[config.mk]
export PLATFORM = ihp-sg13g2
export DESIGN_NAME = multiplexor_barrido_n_a_1_flat
export DESIGN_NICKNAME = d
export VERILOG_FILES = /design/src/rtl/mux_pkg.sv /design/src/rtl/multiplexor_barrido_n_a_1_if.sv /design/src/rtl/contador_barrido.sv /design/src/rtl/multiplexor_barrido_n_a_1.sv /design/src/flat_wrapper.sv
export SDC_FILE = /design/constraint.sdc
export NUM_CORES = 1
export LEC_CHECK = 0
export BUFFER_PORTS_ARGS = -buffer_cell sg13g2_buf_4
export CAP_MARGIN = 15
export CORE_AREA = 17 17 80 83
export DETAILED_ROUTE_END_ITERATION = 6
export DIE_AREA = 0 0 97 100
export GPL_ROUTABILITY_DRIVEN = 0
export MAX_ROUTING_LAYER = Metal4
export PLACE_DENSITY = 0.72
export SLEW_MARGIN = 10
export SYNTH_ARGS = -nofsm -noshare
export SYNTH_HDL_FRONTEND = slang
export SYNTH_HIERARCHICAL = 1
export SYNTH_SLANG_ARGS = --single-unit
[constraint.sdc]
create_clock -name clk -period 1.64 [get_ports clk]
set_clock_uncertainty 0.1 [all_clocks]
set_input_delay 0.246 -clock clk [delete_from_list [all_inputs] [get_ports clk]]
set_output_delay 0.246 -clock clk [all_outputs]
set_load 0.005 [all_outputs]
[src/rtl/mux_pkg.sv]
// Shared modes, default data value and width helper for the scanning N-to-1 multiplexer.
// No logic here; widths are resolved at each use site.
package mux_pkg;

    typedef enum logic {
        MODO_MANUAL = 1'b0,
        MODO_AUTO   = 1'b1
    } modo_t;

    // Replicated to ANCHO bits wherever an idle output is needed.
    localparam logic DEFECTO = 1'b0;

    // One extra code beyond N so that 0 can mean "no channel" with 1-based indices.
    function automatic int ancho_sel(input int n);
        return $clog2(n + 1);
    endfunction

endpackage

[src/rtl/multiplexor_barrido_n_a_1_if.sv]
// Bundle of data, control and result signals of the scanning multiplexer.
// master drives data/control and observes results; slave is the multiplexer.
interface multiplexor_barrido_n_a_1_if
    import mux_pkg::*;
#(
    parameter int N_ENTRADAS = 4,
    parameter int ANCHO      = 3
) ();

    localparam int ANCHO_SEL = ancho_sel(N_ENTRADAS);

    logic [N_ENTRADAS*ANCHO-1:0] entradas;
    logic [ANCHO_SEL-1:0]        selector;
    logic                        modo;
    logic                        retener;
    logic [ANCHO-1:0]            salida;
    logic                        valida;
    logic [ANCHO_SEL-1:0]        canal;
    logic                        fin_barrido;

    modport master (
        output entradas, selector, modo, retener,
        input  salida, valida, canal, fin_barrido
    );

    modport slave (
        input  entradas, selector, modo, retener,
        output salida, valida, canal, fin_barrido
    );

endinterface

[src/rtl/contador_barrido.sv]
// Scan index (1..N) with per-channel dwell counter and wrap flag; indice/envuelta reflect
// the state used this cycle, with a pending restart already applied. Holds when not enabled.
module contador_barrido #(
    parameter int N_ENTRADAS  = 4,
    parameter int PERMANENCIA = 2,
    parameter int ANCHO_SEL   = 3
) (
    input  logic                 clk,
    input  logic                 rst,
    input  logic                 habilitar,
    input  logic                 reiniciar,
    output logic [ANCHO_SEL-1:0] indice,
    output logic                 envuelta
);

    localparam int ANCHO_DW = (PERMANENCIA > 1) ? $clog2(PERMANENCIA) : 1;

    logic [ANCHO_SEL-1:0] indice_q;
    logic [ANCHO_DW-1:0]  dwell_q;
    logic                 envuelta_q;
    logic [ANCHO_SEL-1:0] indice_ef;
    logic [ANCHO_DW-1:0]  dwell_ef;

    // A restart takes effect in the same cycle: that cycle is the first dwell cycle of channel 1.
    always_comb begin
        indice_ef = reiniciar ? ANCHO_SEL'(1) : indice_q;
        dwell_ef  = reiniciar ? '0 : dwell_q;
        indice    = indice_ef;
        envuelta  = envuelta_q & ~reiniciar;
    end

    always_ff @(posedge clk) begin
        if (rst) begin
            indice_q   <= ANCHO_SEL'(1);
            dwell_q    <= '0;
            envuelta_q <= 1'b0;
        end else if (habilitar) begin
            if (dwell_ef == ANCHO_DW'(PERMANENCIA - 1)) begin
                dwell_q <= '0;
                if (indice_ef == ANCHO_SEL'(N_ENTRADAS)) begin
                    indice_q   <= ANCHO_SEL'(1);
                    envuelta_q <= 1'b1;
                end else begin
                    indice_q   <= indice_ef + 1'b1;
                    envuelta_q <= 1'b0;
                end
            end else begin
                dwell_q    <= dwell_ef + 1'b1;
                indice_q   <= indice_ef;
                envuelta_q <= 1'b0;
            end
        end else if (reiniciar) begin
            indice_q   <= ANCHO_SEL'(1);
            dwell_q    <= '0;
            envuelta_q <= 1'b0;
        end
    end

endmodule

[src/rtl/multiplexor_barrido_n_a_1.sv]
// Registered N-to-1 mux: manual 1-based selection or automatic round-robin scan; 1-cycle latency.
// No backpressure; retener freezes outputs and scan state.
module multiplexor_barrido_n_a_1
    import mux_pkg::*;
#(
    parameter int N_ENTRADAS  = 4,
    parameter int ANCHO       = 3,
    parameter int PERMANENCIA = 2
) (
    input  logic                        clk,
    input  logic                        rst,
    multiplexor_barrido_n_a_1_if.slave  bus
);

    localparam int ANCHO_SEL = ancho_sel(N_ENTRADAS);

    modo_t                modo_q;
    logic                 cambio;
    logic                 habilitar;
    logic                 reiniciar;
    logic [ANCHO_SEL-1:0] indice;
    logic                 envuelta;
    logic [ANCHO-1:0]     dato_manual;
    logic [ANCHO-1:0]     dato_auto;
    logic                 selector_ok;

    logic [ANCHO-1:0]     salida_q;
    logic                 valida_q;
    logic [ANCHO_SEL-1:0] canal_q;
    logic                 fin_q;

    // Mode changes are only acted on outside a hold, so a change during a hold is seen after release.
    always_comb begin
        cambio    = (modo_t'(bus.modo) != modo_q);
        reiniciar = cambio & ~bus.retener;
        habilitar = (modo_t'(bus.modo) == MODO_AUTO) & ~bus.retener;
    end

    contador_barrido #(
        .N_ENTRADAS  (N_ENTRADAS),
        .PERMANENCIA (PERMANENCIA),
        .ANCHO_SEL   (ANCHO_SEL)
    ) u_contador (
        .clk       (clk),
        .rst       (rst),
        .habilitar (habilitar),
        .reiniciar (reiniciar),
        .indice    (indice),
        .envuelta  (envuelta)
    );

    always_comb begin
        dato_manual = {ANCHO{DEFECTO}};
        dato_auto   = {ANCHO{DEFECTO}};
        selector_ok = 1'b0;
        for (int i = 0; i < N_ENTRADAS; i++) begin
            if (bus.selector == ANCHO_SEL'(i + 1)) begin
                dato_manual = bus.entradas[i*ANCHO +: ANCHO];
                selector_ok = 1'b1;
            end
            if (indice == ANCHO_SEL'(i + 1)) begin
                dato_auto = bus.entradas[i*ANCHO +: ANCHO];
            end
        end
    end

    always_ff @(posedge clk) begin
        if (rst) begin
            salida_q <= {ANCHO{DEFECTO}};
            valida_q <= 1'b0;
            canal_q  <= '0;
            fin_q    <= 1'b0;
            modo_q   <= MODO_MANUAL;
        end else if (bus.retener) begin
            fin_q    <= 1'b0;
        end else begin
            modo_q <= modo_t'(bus.modo);
            if (modo_t'(bus.modo) == MODO_AUTO) begin
                salida_q <= dato_auto;
                valida_q <= 1'b1;
                canal_q  <= indice;
                fin_q    <= envuelta;
            end else begin
                salida_q <= dato_manual;
                valida_q <= selector_ok;
                canal_q  <= selector_ok ? bus.selector : '0;
                fin_q    <= 1'b0;
            end
        end
    end

    assign bus.salida      = salida_q;
    assign bus.valida      = valida_q;
    assign bus.canal       = canal_q;
    assign bus.fin_barrido = fin_q;

endmodule

[src/flat_wrapper.sv]
// flat-port wrapper written by rule: the top's interface ports become plain ports
module multiplexor_barrido_n_a_1_flat import mux_pkg::*;
#(
    parameter int N_ENTRADAS  = 4,
    parameter int ANCHO       = 3,
    parameter int PERMANENCIA = 2
)
  (clk, rst, bus_entradas, bus_selector, bus_modo, bus_retener, bus_salida, bus_valida, bus_canal, bus_fin_barrido);
  multiplexor_barrido_n_a_1_if #(.N_ENTRADAS(N_ENTRADAS), .ANCHO(ANCHO)) bus_i ();
  input  logic clk;
  input  logic rst;
  input wire logic [$bits(bus_i.entradas)-1:0] bus_entradas;
  input wire logic [$bits(bus_i.selector)-1:0] bus_selector;
  input wire logic [$bits(bus_i.modo)-1:0] bus_modo;
  input wire logic [$bits(bus_i.retener)-1:0] bus_retener;
  output wire logic [$bits(bus_i.salida)-1:0] bus_salida;
  output wire logic [$bits(bus_i.valida)-1:0] bus_valida;
  output wire logic [$bits(bus_i.canal)-1:0] bus_canal;
  output wire logic [$bits(bus_i.fin_barrido)-1:0] bus_fin_barrido;
  assign bus_i.entradas = bus_entradas;
  assign bus_i.selector = bus_selector;
  assign bus_i.modo = bus_modo;
  assign bus_i.retener = bus_retener;
  assign bus_salida = bus_i.salida;
  assign bus_valida = bus_i.valida;
  assign bus_canal = bus_i.canal;
  assign bus_fin_barrido = bus_i.fin_barrido;
  multiplexor_barrido_n_a_1 #(.N_ENTRADAS(N_ENTRADAS), .ANCHO(ANCHO), .PERMANENCIA(PERMANENCIA)) u_core (.clk(clk), .rst(rst), .bus(bus_i));
endmodule
# After elaboration in Yosys (flattened, before gate mapping)
# Index checks and enable logic that the tools add are counted.
# totals
ff_bits	14
input_bits	19
output_inout_bits	8
elab_cells	54
# op_classes
add_sub_neg	2
eq_ne	9
muxes	27
bitwise	6
reduce_logical	2
# ops
cell	n
$mux W3	15
$eq A3 B2 Y1 const B	4
$mux W1	12
$eq A3 B1 Y1 const B	2
$eq A3 B3 Y1 const B	2
$add A3 B1 Y3 const B	1
$and A1 B1 Y1	3
$not A1 Y1	3
$reduce_or A3 Y1	1
$reduce_bool A2 Y1	1
$add A1 B1 Y1 const B	1
$ne A1 B1 Y1	1

# Longest topological paths before layout
# Gate-level depths: netlist of the first run.
# logic_depth
ltp_word	9
ltp_mapped	9
ltp_nobuf	7

# Cells and area by module
# The synthesis of the first run kept the hierarchy.
# modules_own_cells
module	n_inst	cells_per_inst	area_each_um2	seq_area_each_um2
multiplexor_barrido_n_a_1	1	94	1355.4	440.9
contador_barrido	1	29	493.5	244.9

# Worst setup path after synthesis of the first run
# Ideal clock, no wire load.
# synth_timing
path_kind	in2reg
startpoint	input bus_modo
endpoint	register u_core.salida_q[2], in the netlist u_core/bus.salida[2]
setup_ns	0.127
arrival_time_ns	1.230
path_slack_ns	0.183
stages	8
path_buffers	2
path_cell_list	buf_2 -> xnor2_1 -> nor2_1 -> nor2b_1 -> buf_16 -> mux2_1 -> a221oi_1 -> nor4_2
# synth_via
elab_chain_cells	9
word_cells_on_any_way	12
# synth_lines
item	line_no	source
start: declaration	flat_wrapper.sv:14	input wire logic [$bits(bus_i.modo)-1:0] bus_modo;
$ne A1 B1 Y1 (*)	multiplexor_barrido_n_a_1.sv:34	cambio = (modo_t'(bus.modo) != modo_q);
$and A1 B1 Y1 (*)	multiplexor_barrido_n_a_1.sv:35	reiniciar = cambio & ~bus.retener;
named net u_core.reiniciar	multiplexor_barrido_n_a_1.sv:20	logic reiniciar;
$mux W3 (*)	contador_barrido.sv:26	indice_ef = reiniciar ? ANCHO_SEL'(1) : indice_q;
named net u_core.indice[1]	multiplexor_barrido_n_a_1.sv:21	logic [ANCHO_SEL-1:0] indice;
$eq A3 B1 Y1	multiplexor_barrido_n_a_1.sv:61	if (indice == ANCHO_SEL'(i + 1)) begin
$mux W3 (3 in series)	multiplexor_barrido_n_a_1.sv:61	
$mux W3 (*)	multiplexor_barrido_n_a_1.sv:61	
$mux W3 (*)	multiplexor_barrido_n_a_1.sv:78	if (modo_t'(bus.modo) == MODO_AUTO) begin
end signal: assignment	multiplexor_barrido_n_a_1.sv:69	salida_q <= {ANCHO{DEFECTO}};
end signal: assignment	multiplexor_barrido_n_a_1.sv:79	salida_q <= dato_auto;
end signal: assignment	multiplexor_barrido_n_a_1.sv:84	salida_q <= dato_manual;
end: declaration	multiplexor_barrido_n_a_1.sv:27	logic [ANCHO-1:0] salida_q;
# Mark *: on every way through the listed nets, which the timed path passes. The rest lies on a longest branch.
# A chain may end at the register's enable or synchronous reset.

# Final worst setup path of the first run
# layout_timing
startpoint	register u_core.modo_q
endpoint	register u_core.salida_q[0], in the netlist u_core/bus.salida[0]
# layout_via
elab_chain_cells	9
word_cells_on_any_way	12
# layout_lines
item	line_no	source
start: declaration	multiplexor_barrido_n_a_1.sv:17	modo_t modo_q;
start signal: assignment	multiplexor_barrido_n_a_1.sv:77	modo_q <= modo_t'(bus.modo);
$ne A1 B1 Y1 (*)	multiplexor_barrido_n_a_1.sv:34	
$and A1 B1 Y1 (*)	multiplexor_barrido_n_a_1.sv:35	
named net u_core.reiniciar	multiplexor_barrido_n_a_1.sv:20	
$mux W3 (*)	contador_barrido.sv:26	
named net u_core.indice[2]	multiplexor_barrido_n_a_1.sv:21	
$eq A3 B1 Y1	multiplexor_barrido_n_a_1.sv:61	
$mux W3 (3 in series)	multiplexor_barrido_n_a_1.sv:61	
$mux W3 (*)	multiplexor_barrido_n_a_1.sv:61	
$mux W3 (*)	multiplexor_barrido_n_a_1.sv:78	
# Marks and branches as above.

==> results of run 1 <==
worst max-delay path, delay by kind of cell, from the launching register on:
kind,cells,cell delay (ps)
flops,1,220
compound gates,2,290
simple gates,4,590
xor+xnor,1,90
where the power goes:
group | total (mW) | switching (mW) | internal, mW
logic | 0.115 | 0.0524 | 0.0623
registers | 0.477 | 0.00613 | 0.471
clock network | 0.105 | 0.0680 | 0.0370
worst min path at each step:
| stage | startpoint | endpoint | cells after the start |
|---|---|---|---|
| finish | rst | u_core/u_contador/indice_q[1] | 2 |
| floorplan | u_core/bus.valida | u_core/bus.valida | 2 |
| global route | rst | u_core/u_contador/indice_q[1] | 2 |
| detailed placement | u_core/bus.valida | u_core/bus.valida | 2 |
| global placement | u_core/bus.valida | u_core/bus.valida | 2 |
| CTS | rst | u_core/u_contador/indice_q[1] | 2 |
final cells by class:
cell class,count,area [sq um]
timing repair buffer,37,457
tie,14,102
inverter,3,16.3
sequential,14,686
fill,215,1490
multi-input combinational,97,1000
clock buffer,3,27.2
layout by cell type (no fill, tap or decap), drive strengths merged, types with 3 or more instances in the layout:
| cell type | count |
|---|---|
| nand2b | 14 |
| buf | 40 |
| nand2 | 10 |
| nor3 | 6 |
| xnor2 | 4 |
| nand3b | 8 |
| dfrbpq | 14 |
| nor4 | 6 |
| inv | 3 |
| a21oi | 9 |
| o21ai | 7 |
| tiehi | 14 |
| nor2b | 10 |
| nor2 | 9 |
| a221oi | 4 |
flip-flops by register name, indices dropped and copies added (netlist names):
register                      flops
u_core/u_contador/indice_q        3
u_core/modo_q                     1
u_core/u_contador/dwell_q         1
u_core/bus.fin_barrido            1
u_core/bus.salida                 3
u_core/u_contador/envuelta_q      1
u_core/bus.valida                 1
u_core/bus.canal                  3
routing by layer:
metal	vias to the layer above	GRT usage, %	wire (um)
Metal1	512	-	-
Metal2	406	18.2	2190
Metal4	0	0.213	297
Metal3	56	6.42	1250
Metal5	-	-	0
kinds of logic (layout without fill, tap and decap cells):
kind of cell / count (synthesis) / after routing
other cells: 2 / 14
flops: 14 / 14
mux: 2 / 2
buf+inv: 10 / 43
simple gates: 69 / 69
xor+xnor: 5 / 5
compound gates: 21 / 21
stage by stage:
step                      area, sq um  power [mW]  worst slack (ps)
after global routing             2290       0.728               145
after global placement           2260       0.599               203
after CTS                        2290       0.705               263
after detailed placement         2260       0.602               150
after floorplan                  1940       0.550               183
final                            2290       0.697               239
==> impl_results.md, run 1 <==
* Outcome: completed
* Post-CTS Setup Bufs at 0
* CTS Buf Count at 3
* CTS clk-pin slew, worst paths at roughly 90 ps
* Crit path required time at around 1600 ps
* Starting Density at 49.0%
* # diodes at 0
* DRT iter0 DRCs at roughly 110
* Count leader, synth: dfrbpq_1
* Yosys top cell area share at a little under two fifths
* Simple-gate portion of the synthesized area at between 30 and 40%
* Syn_area_per_cell at roughly 15 sq um
* Die height at roughly 100 um
* DP HPWL at between 3000 and 4000 um
* Warnings from Yosys at 5
* Global Route Usage Sum at under 10%
* Die span in x at 97 um
* Crit path DAT at around 1400 ps
* CORE AREA at 3770 sq um
* Post-synthesis sequential area ratio at a little under two fifths
* Hold Vio Cnt, Final at 0
* CTS tree: built
* Max-fanout violation count at 0
* Drt total wl at about 3700 um
* Inst Count DP at 165
* Launch point of the critical path: u_core/modo_q
* Relative slew slack at between 80 and 90%
* CP Class: reg -> reg
* Vias in the first global route at 934
* Final std cells w/o fill at about 170
* CTS sink cnt at 14
* Leak at 102 nW
* Max stage delay on crit path at 270 ps
* Min Hold Slack at 107 ps
* Crit-path max FO at 8
* Reg2reg setup slack at between 200 and 250 ps
* Synth top area cells: dfrbpq_1, nand2b_1, nand3b_1, nor2b_1, a21oi_1
* Power Density at 305 nW/um^2
* Setup crit end: u_core/bus.salida[0]
* Min Tclk post-route at ~1400 ps
* Final Max Slew Viols at 0
* Port-buffer cells at 26
* Clock latency at the later pin of the worst-skew pair at about 180 ps
* Worst R2R End: u_core/bus.salida[0]
* Hold_buf cts at 0
* Hold crit path type: in -> reg
* FF-to-FF Start: u_core/modo_q
* Gr ovfl total at 0
* Post-synthesis compound-gate area fraction at 11.9%
* H-tree levels at 1
* Main combinational cell family by area after synthesis: simple AND/OR/NAND/NOR gates
* PostCTS Resize Cnt at 0
* Die ar. at a little under 10000 sq um
* XOR/XNOR Fraction of Synth Area at ~3.9%
* Ratio of cells with drive above 1 in the final layout at about a fifth
* Core Util, Final at approximately three fifths
* DRC violations left at 0
* First-pass GRT wire length at a little under 6000 um
* Setup repair after global routing missed its margin: no
* Layout area overhead at 23.7%
* Worst Tran Pin Value at about 320 ps
* Setup TNS at 0 ps
* Initial antenna violation count at 0
* ANT nets after route at 0
* Setup crit start kind: flop
* Worst path cell trace: xnor2_1 > nor2_1 > nor2b_1 > nand3b_1 > o21ai_1 > a221oi_1 > nor4_2
* Wire length per cell at ~22 um
* Ports at 27
* Synthesized cell area at 1850 sq um
* Well-Tap Cells at 0
* DRT Pass-1 Iters at 4
* Post-synthesis mux area share at roughly 2.0%
* Setup Viol. Count Final at 0
* Via/cell ratio at 5.80
* Via count at around 1000
* Max Cap Viol at 0
* Max clock buf depth at 2
* Leading cell types by count after synthesis: dfrbpq_1, nand2b_1, nor2b_1
* Reg2Reg Depth at 7
* CP endpoint kind: flop
* Seq cells post-synth at 14
* Largest net degree at the start of global routing at 9
* Worst VDD drop at 4.12 mV
* Cell row count at 16
* CTS Root Cell: buf_2
* Max Fclk at between 0.7 and 0.8 GHz
* Ys flop type: dfrbpq_1
* Post-Synthesis Cells at about 120
* Fin crit share at a little under nine tenths
* Netlist cell types at 31
* Yosys top cell by area: dfrbpq_1
* Max stage delay cell, worst path: nor2b_1
* Final #Nets at ~190
(Power assumes the default switching activity.)
==> run 2: changes to the inputs <==
--- a/config.mk
+++ b/config.mk
@@ -5,6 +5,7 @@
 export SDC_FILE = /design/constraint.sdc
 export NUM_CORES = 1
 export LEC_CHECK = 0
+export ABC_AREA = 1
 export BUFFER_PORTS_ARGS = -buffer_cell sg13g2_buf_4
 export CAP_MARGIN = 15
 export CORE_AREA = 17 17 80 83
@@ -12,7 +13,7 @@
 export DIE_AREA = 0 0 97 100
 export GPL_ROUTABILITY_DRIVEN = 0
 export MAX_ROUTING_LAYER = Metal4
-export PLACE_DENSITY = 0.72
+export PLACE_DENSITY = 0.71
 export SLEW_MARGIN = 10
 export SYNTH_ARGS = -nofsm -noshare
 export SYNTH_HDL_FRONTEND = slang
==> run 2 against run 1 <==
  * Count of clock-buffer cells in the layout stayed put
  * Via count increased by 2.2%
  * Clock power down 4%
  * Global-route usage shrank 0.59 points
  * Routed wire length shrank 5.2%
  * Hold slack improved by 15 ps
  * Area after synthesis down 0.59%
  * Utilization up 1.4 points
  * Largest cell class unchanged
  * Largest power group unchanged
==> impl_results.md, run 2 <==
* Setup repair after global routing missed its margin: no
* Post-synthesis mux area share at 0%
* Hold Crit Start: rst
* Count leader, synth: inv_1
* CP endpoint kind: flop
* Min Hold Slack at between 100 and 150 ps
* DRC violations left at 0
* Cell row count at 16
* First-pass GRT wire length at between 5000 and 6000 um
* DRT iter0 DRCs at 62
* CP dominant cell by count: inv_1
* Power Density at roughly 300 nW/um^2
* Simple-gate portion of the synthesized area at a little under two fifths
* Hold Path Sink: u_core/bus.canal[0]
* Sw frac at between 10% and 20%
* CTS sink cnt at 14
* Post-Synthesis Cells at approximately 140
* Die ar. at ~9700 sq um
* Yosys top cell area share at between 30 and 40%
* Crit path required time at between 1500 and 2000 ps
* Max clock buf depth at 2
* Sequential Power Share at about 69%
* Syn_area_per_cell at between 10 and 15 sq um
* PostCTS Resize Cnt at 0
* CORE AREA at ~3800 sq um
* Post-synthesis compound-gate area fraction at a little over an eighth
* Warnings from Yosys at 5
* Leak at approximately 100 nW
* Die height at roughly 100 um
* Worst slack, placed at 88.9 ps
* CP Class: in -> reg
* Crit-path max FO at 6
* CTS Buf Count at 3
* Worst path cell trace: buf_4 > inv_1 > nor2_1 > inv_1 > a22oi_1 > inv_4 > nand2_1 > inv_1 > inv_8 > nand3_1 > nor2_1 > a21oi_1 > nand2_1 > nand2_2 > a21oi_2
* Reg2Reg Depth at 12
* Synth top area cells: dfrbpq_1, nand2_1, nand2_2, a21oi_1, nand3_1
* Worst Path Buf+Inv at 6
* Starting Density at 48.7%
* Final std cells w/o fill at 189
* XOR/XNOR Fraction of Synth Area at 0%
* Ports at 27
* Setup Viol. Count Final at 0
* Hold crit path type: in -> reg
* Outcome: completed
* Clock latency at the later pin of the worst-skew pair at about 170 ps
* CTS tree: built
* Leading cell types by count after synthesis: inv_1, nand2_1, dfrbpq_1
* CTS clk-pin slew, worst paths at 80 ps
* Crit path DAT at around 1300 ps
* # diodes at 0
* H-tree levels at 1
* Family with the most delay on the worst path: simple AND/OR/NAND/NOR gates
* Layout area overhead at 27.3%
* Global Route Usage Sum at roughly 7.5%
* Reg2reg setup slack at ~260 ps
* Inst Count DP at 186
* Max stage delay on crit path at 140 ps
* Switching Power at about 0.13 mW
* Hold_buf cts at 0
* Fin crit share at a little over four fifths
* Max Fclk at between 0.7 and 0.8 GHz
* ANT nets after route at 0
* Initial antenna violation count at 0
* DRT Pass-1 Iters at 4
* Synthesized cell area at 1840 sq um
* Netlist cell types at 24
* Fillcell total at about 210
* Relative slew slack at 92.3%
* Min-Delay Path Depth at 2
* Main combinational cell family by area after synthesis: simple AND/OR/NAND/NOR gates
* FF-to-FF Start: u_core/modo_q
* Vias in the first global route at ~1000
* CTS Root Cell: buf_2
* Most frequent cells in the layout: buf_4, inv_1, nand2_1, dfrbpq_1, tiehi
* Drt total wl at ~3500 um
* Comb power frac at between 10% and 20%
* Port-buffer cells at 26
* Cell Int Power at around 0.56 mW
* Yosys top cell by area: dfrbpq_1
* Well-Tap Cells at 0
* Hold Vio Cnt, Final at 0
* Ratio of cells with drive above 1 in the final layout at ~29%
* Seq cells post-synth at 14
* Die span in x at slightly below 100 um
* Worst R2R End: u_core/bus.salida[0]
* Post-CTS Setup Bufs at 0
* Largest net degree at the start of global routing at 9
* DP HPWL at roughly 3000 um
* Post-synthesis sequential area ratio at a little under two fifths
* Setup crit start kind: input pin
* Max Cap Viol at 0
* Max stage delay cell, worst path: a22oi_1
* Final Max Slew Viols at 0
* Worst Tran Pin Value at about 190 ps
* Most common cell after layout, fill and taps aside: buf_4
* Worst VDD drop at 3.82 mV
* Via count at 995
* Via/cell ratio at 5.26
* Min Tclk post-route at ~1400 ps
* Final WS setup at roughly 250 ps
* Max-fanout violation count at 0
* Gr ovfl total at 0
* Wire length per cell at approximately 19 um
* Setup TNS at 0 ps
* Clock share of power at between 10% and 20%
* Ys flop type: dfrbpq_1
* Core Util, Final at just over 60%
* Final #Nets at 210
==> run 2: cell count changes in the layout (fill, tap and decap cells not counted), moves of 4 or more <==
cell,delta
inv_1,+15
nand3_1,+9
buf_1,-5
nand3b_1,-8
nor2_2,+5
a221oi_1,-4
nand2_1,+6
nand2_2,+9
nand2b_1,-13
nor2_1,+4
nor4_1,-4
xnor2_1,-4
==> run 2: cell families (layout without fill, tap and decap cells) <==
kind of cell / count (synthesis) / count (layout)
compound gates: 25 / 25
buf+inv: 25 / 58
flops: 14 / 14
other cells: 2 / 14
simple gates: 78 / 78
==> run 2: area by class of cell <==
class	instances	area, sq um	area share [%]
Timing Repair Buffer	32	421	18.0
Inverter	23	149	6.36
Multi-Input combinational cell	103	956	40.9
Clock buffer	3	27.2	1.16
Sequential cell	14	686	29.3
Tie cell	14	102	4.34
==> run 2: layer usage <==
| metal | wire length [um] | vias up | global-route usage [%] |
|---|---|---|---|
| Metal5 | 0 | - | - |
| Metal4 | 26 | 0 | 0 |
| Metal3 | 1370 | 8 | 7.75 |
| Metal2 | 2140 | 433 | 14.5 |
| Metal1 | - | 554 | - |
==> run 2: power by group through the flow <==
stage	Clock, mW	Sequential [mW]	Combinational (mW)
floorplan	0	0.484	0.0569
global placement	0	0.485	0.110
detailed placement	0	0.486	0.111
CTS	0.105	0.476	0.111
global route	0.116	0.476	0.124
finish	0.101	0.476	0.112
==> run 2: worst max path at each step <==
stage	slack, ps	start	endpoint	cells after the start
after floorplan	140	bus_modo	u_core/bus.salida[0]	14
after global placement	130	bus_retener	u_core/bus.salida[0]	14
after detailed placement	90	bus_retener	u_core/bus.salida[1]	14
after CTS	270	u_core/modo_q	u_core/bus.salida[0]	12
after global routing	90	u_core/modo_q	u_core/bus.salida[0]	12
final	250	bus_modo	u_core/bus.salida[0]	15
==> run 2: metrics by stage <==
step	cell area, sq um	total power, mW
2_1_floorplan	1930	0.541
3_3_place_gp	2310	0.596
3_5_place_dp	2310	0.597
4_1_cts	2340	0.692
5_1_grt	2340	0.716
6_report	2340	0.689
==> run 3: changes to the inputs <==
--- a/config.mk
+++ b/config.mk
@@ -5,7 +5,7 @@
 export SDC_FILE = /design/constraint.sdc
 export NUM_CORES = 1
 export LEC_CHECK = 0
-export ABC_AREA = 1
+export ABC_AREA = 0
 export BUFFER_PORTS_ARGS = -buffer_cell sg13g2_buf_4
 export CAP_MARGIN = 15
 export CORE_AREA = 17 17 80 83
@@ -13,7 +13,7 @@
 export DIE_AREA = 0 0 97 100
 export GPL_ROUTABILITY_DRIVEN = 0
 export MAX_ROUTING_LAYER = Metal4
-export PLACE_DENSITY = 0.71
+export PLACE_DENSITY = 0.72
 export SLEW_MARGIN = 10
 export SYNTH_ARGS = -nofsm -noshare
 export SYNTH_HDL_FRONTEND = slang
==> constraint.sdc (replaced) <==
create_clock -name clk -period 1.4 [get_ports clk]
set_clock_uncertainty 0.1 [all_clocks]
set_input_delay 0.21 -clock clk [delete_from_list [all_inputs] [get_ports clk]]
set_output_delay 0.21 -clock clk [all_outputs]
set_load 0.005 [all_outputs]
==> run 3 against run 2 <==
  * Power up 18%
  * Hold slack lost 41 ps
  * Routed wire length about the same
  * Critical endpoint is now u_core/bus.salida[2]
  * Largest power group unchanged
==> impl_results.md, run 3 (synthesis gave the netlist of run 1 again) <==
* Gr ovfl total at 0
* Most common cell after layout, fill and taps aside: buf_4
* Via/cell ratio at 5.53
* Leak at roughly 100 nW
* Power Density at ~350 nW/um^2
* Placed instance area at approximately 2300 sq um
* Cell row count at 16
* CP endpoint kind: flop
* CTS tree: built
* Routed length on Metal3 at about 1200 um
* Launch point of the critical path: u_core/modo_q
* Setup TNS at 0 ps
* Most frequent cells in the layout: buf_4, dfrbpq_1, tiehi, nand2b_1, buf_1
* Max-fanout violation count at 0
* Metal4 Wirelength at roughly 160 um
* Relative slew slack at 92.5%
* Global Route Usage Sum at under 10%
* Die height at roughly 100 um
* Via count at just over 900
* Well-Tap Cells at 0
* Min Hold Slack at approximately 80 ps
* Setup Viol. Count Final at 0
* FF-to-FF Start: u_core/modo_q
* Hold crit path type: in -> reg
* Crit path required time at approximately 1400 ps
* First-pass GRT wire length at about 6000 um
* DRT iter0 DRCs at 71
* # diodes at 0
* Setup repair after global routing missed its margin: no
* Max Cap Viol at 0
* Worst VDD drop at roughly 2.1 mV
* CTS clk-pin slew, worst paths at around 80 ps
* Clock latency at the later pin of the worst-skew pair at 180 ps
* Final Max Slew Viols at 0
* Max clock buf depth at 2
* Port-buffer cells at 26
* Fin crit share at roughly nine tenths
* Crit-path max FO at 7
* CP Class: reg -> reg
* Starting Density at approximately half
* DRC violations left at 0
* Hold Vio Cnt, Final at 0
* Drt total wl at 3540 um
* Ratio of cells with drive above 1 in the final layout at 23.1%
* Hold Crit Start: rst
* Worst Tran Pin Value at around 190 ps
* CTS sink cnt at 14
* DRT Pass-1 Iters at 4
* Die ar. at roughly 9700 sq um
* Setup crit start kind: flop
* Metal2 WL at 2130 um
* Inst Count DP at 166
* H-tree levels at 1
* Outcome: completed
* Final std cells w/o fill at 169
* Wire length per cell at approximately 21 um
* Core Util, Final at approximately 60%
* Crit path DAT at 1240 ps
* Layout area overhead at 24.8%
* Vias in the first global route at roughly 980
* ANT nets after route at 0
* Ports at 27
* CTS Root Cell: buf_2
* Final #Nets at 190
* Die span in x at just under 100 um
* CTS Buf Count at 3
* DP HPWL at 2990 um
* CORE AREA at around 3800 sq um
* Min Tclk post-route at between 1000 and 1500 ps
* Largest net degree at the start of global routing at 9
* Max Fclk at 0.788 GHz
* Design Area, Final at around 2300 sq um
* Initial antenna violation count at 0
## run 3: cell types whose count changed in the layout (fill, tap and decap cells not counted), moves of 4 or more
cell,before,now
nor2_2,5,1
nand2_2,10,1
nand2_1,15,9
buf_1,6,11
nor2_1,13,8
a221oi_1,0,4
xnor2_1,0,4
nor4_1,0,4
nand2b_1,0,13
inv_1,18,3
nand3b_1,0,8
nand3_1,11,2
## run 3: final timing paths
| path | endpoint | slack [ps] | depth (start not counted) |
|---|---|---|---|
| worst max-delay path | u_core/bus.salida[2] | 130 | 7 |
| worst max register to register | u_core/bus.salida[2] | 130 | 7 |
| worst min-delay path | u_core/u_contador/envuelta_q | 80 | 2 |
| worst min register to register | u_core/bus.valida | 210 | 2 |
## run 3: cell type report
type | count | area (sq um)
Tie cell | 14 | 102
Fill cell | 214 | 1470
Clock buffer | 3 | 27.2
Sequential cell | 14 | 686
Inverter | 3 | 16.3
Timing Repair Buffer | 38 | 466
Multi-Input combinational cell | 97 | 1010
## run 3: metal layers
layer   vias up  track usage (%)  part of all wire, %
Metal5        -                -                    0
Metal4        0           0.0533                  4.6
Metal3       32             6.76                   35
Metal2      387             17.8                   60
Metal1      515                -                    -
## run 3: critical path: stages, from the launching register on
cell and delay (ps):
dfrbpq_1 220, xnor2_1 100, nor2_2 90, nor2b_2 70, buf_2 130, mux2_1 190
a221oi_1 190, nor4_2 80
## run 3: where the power goes
part	switching, mW	internal, mW
Clock	0.0788	0.0432
Sequential	0.00699	0.553
Combinational	0.0604	0.0738
Total	0.146	0.670
## run 3: metrics by stage
stage	setup slack, ps	total power, mW
6_report	131	0.816
5_1_grt	48.4	0.857
4_1_cts	43.3	0.823
3_5_place_dp	-29.3	0.704
3_3_place_gp	77.8	0.702
2_1_floorplan	6.04	0.645
## run 3: timing repair
item                       in CTS  in global routing
setup endpoints to repair       0                  3
setup buffers                   0                  0
hold buffers                    0                  0
resized for setup               0                  2
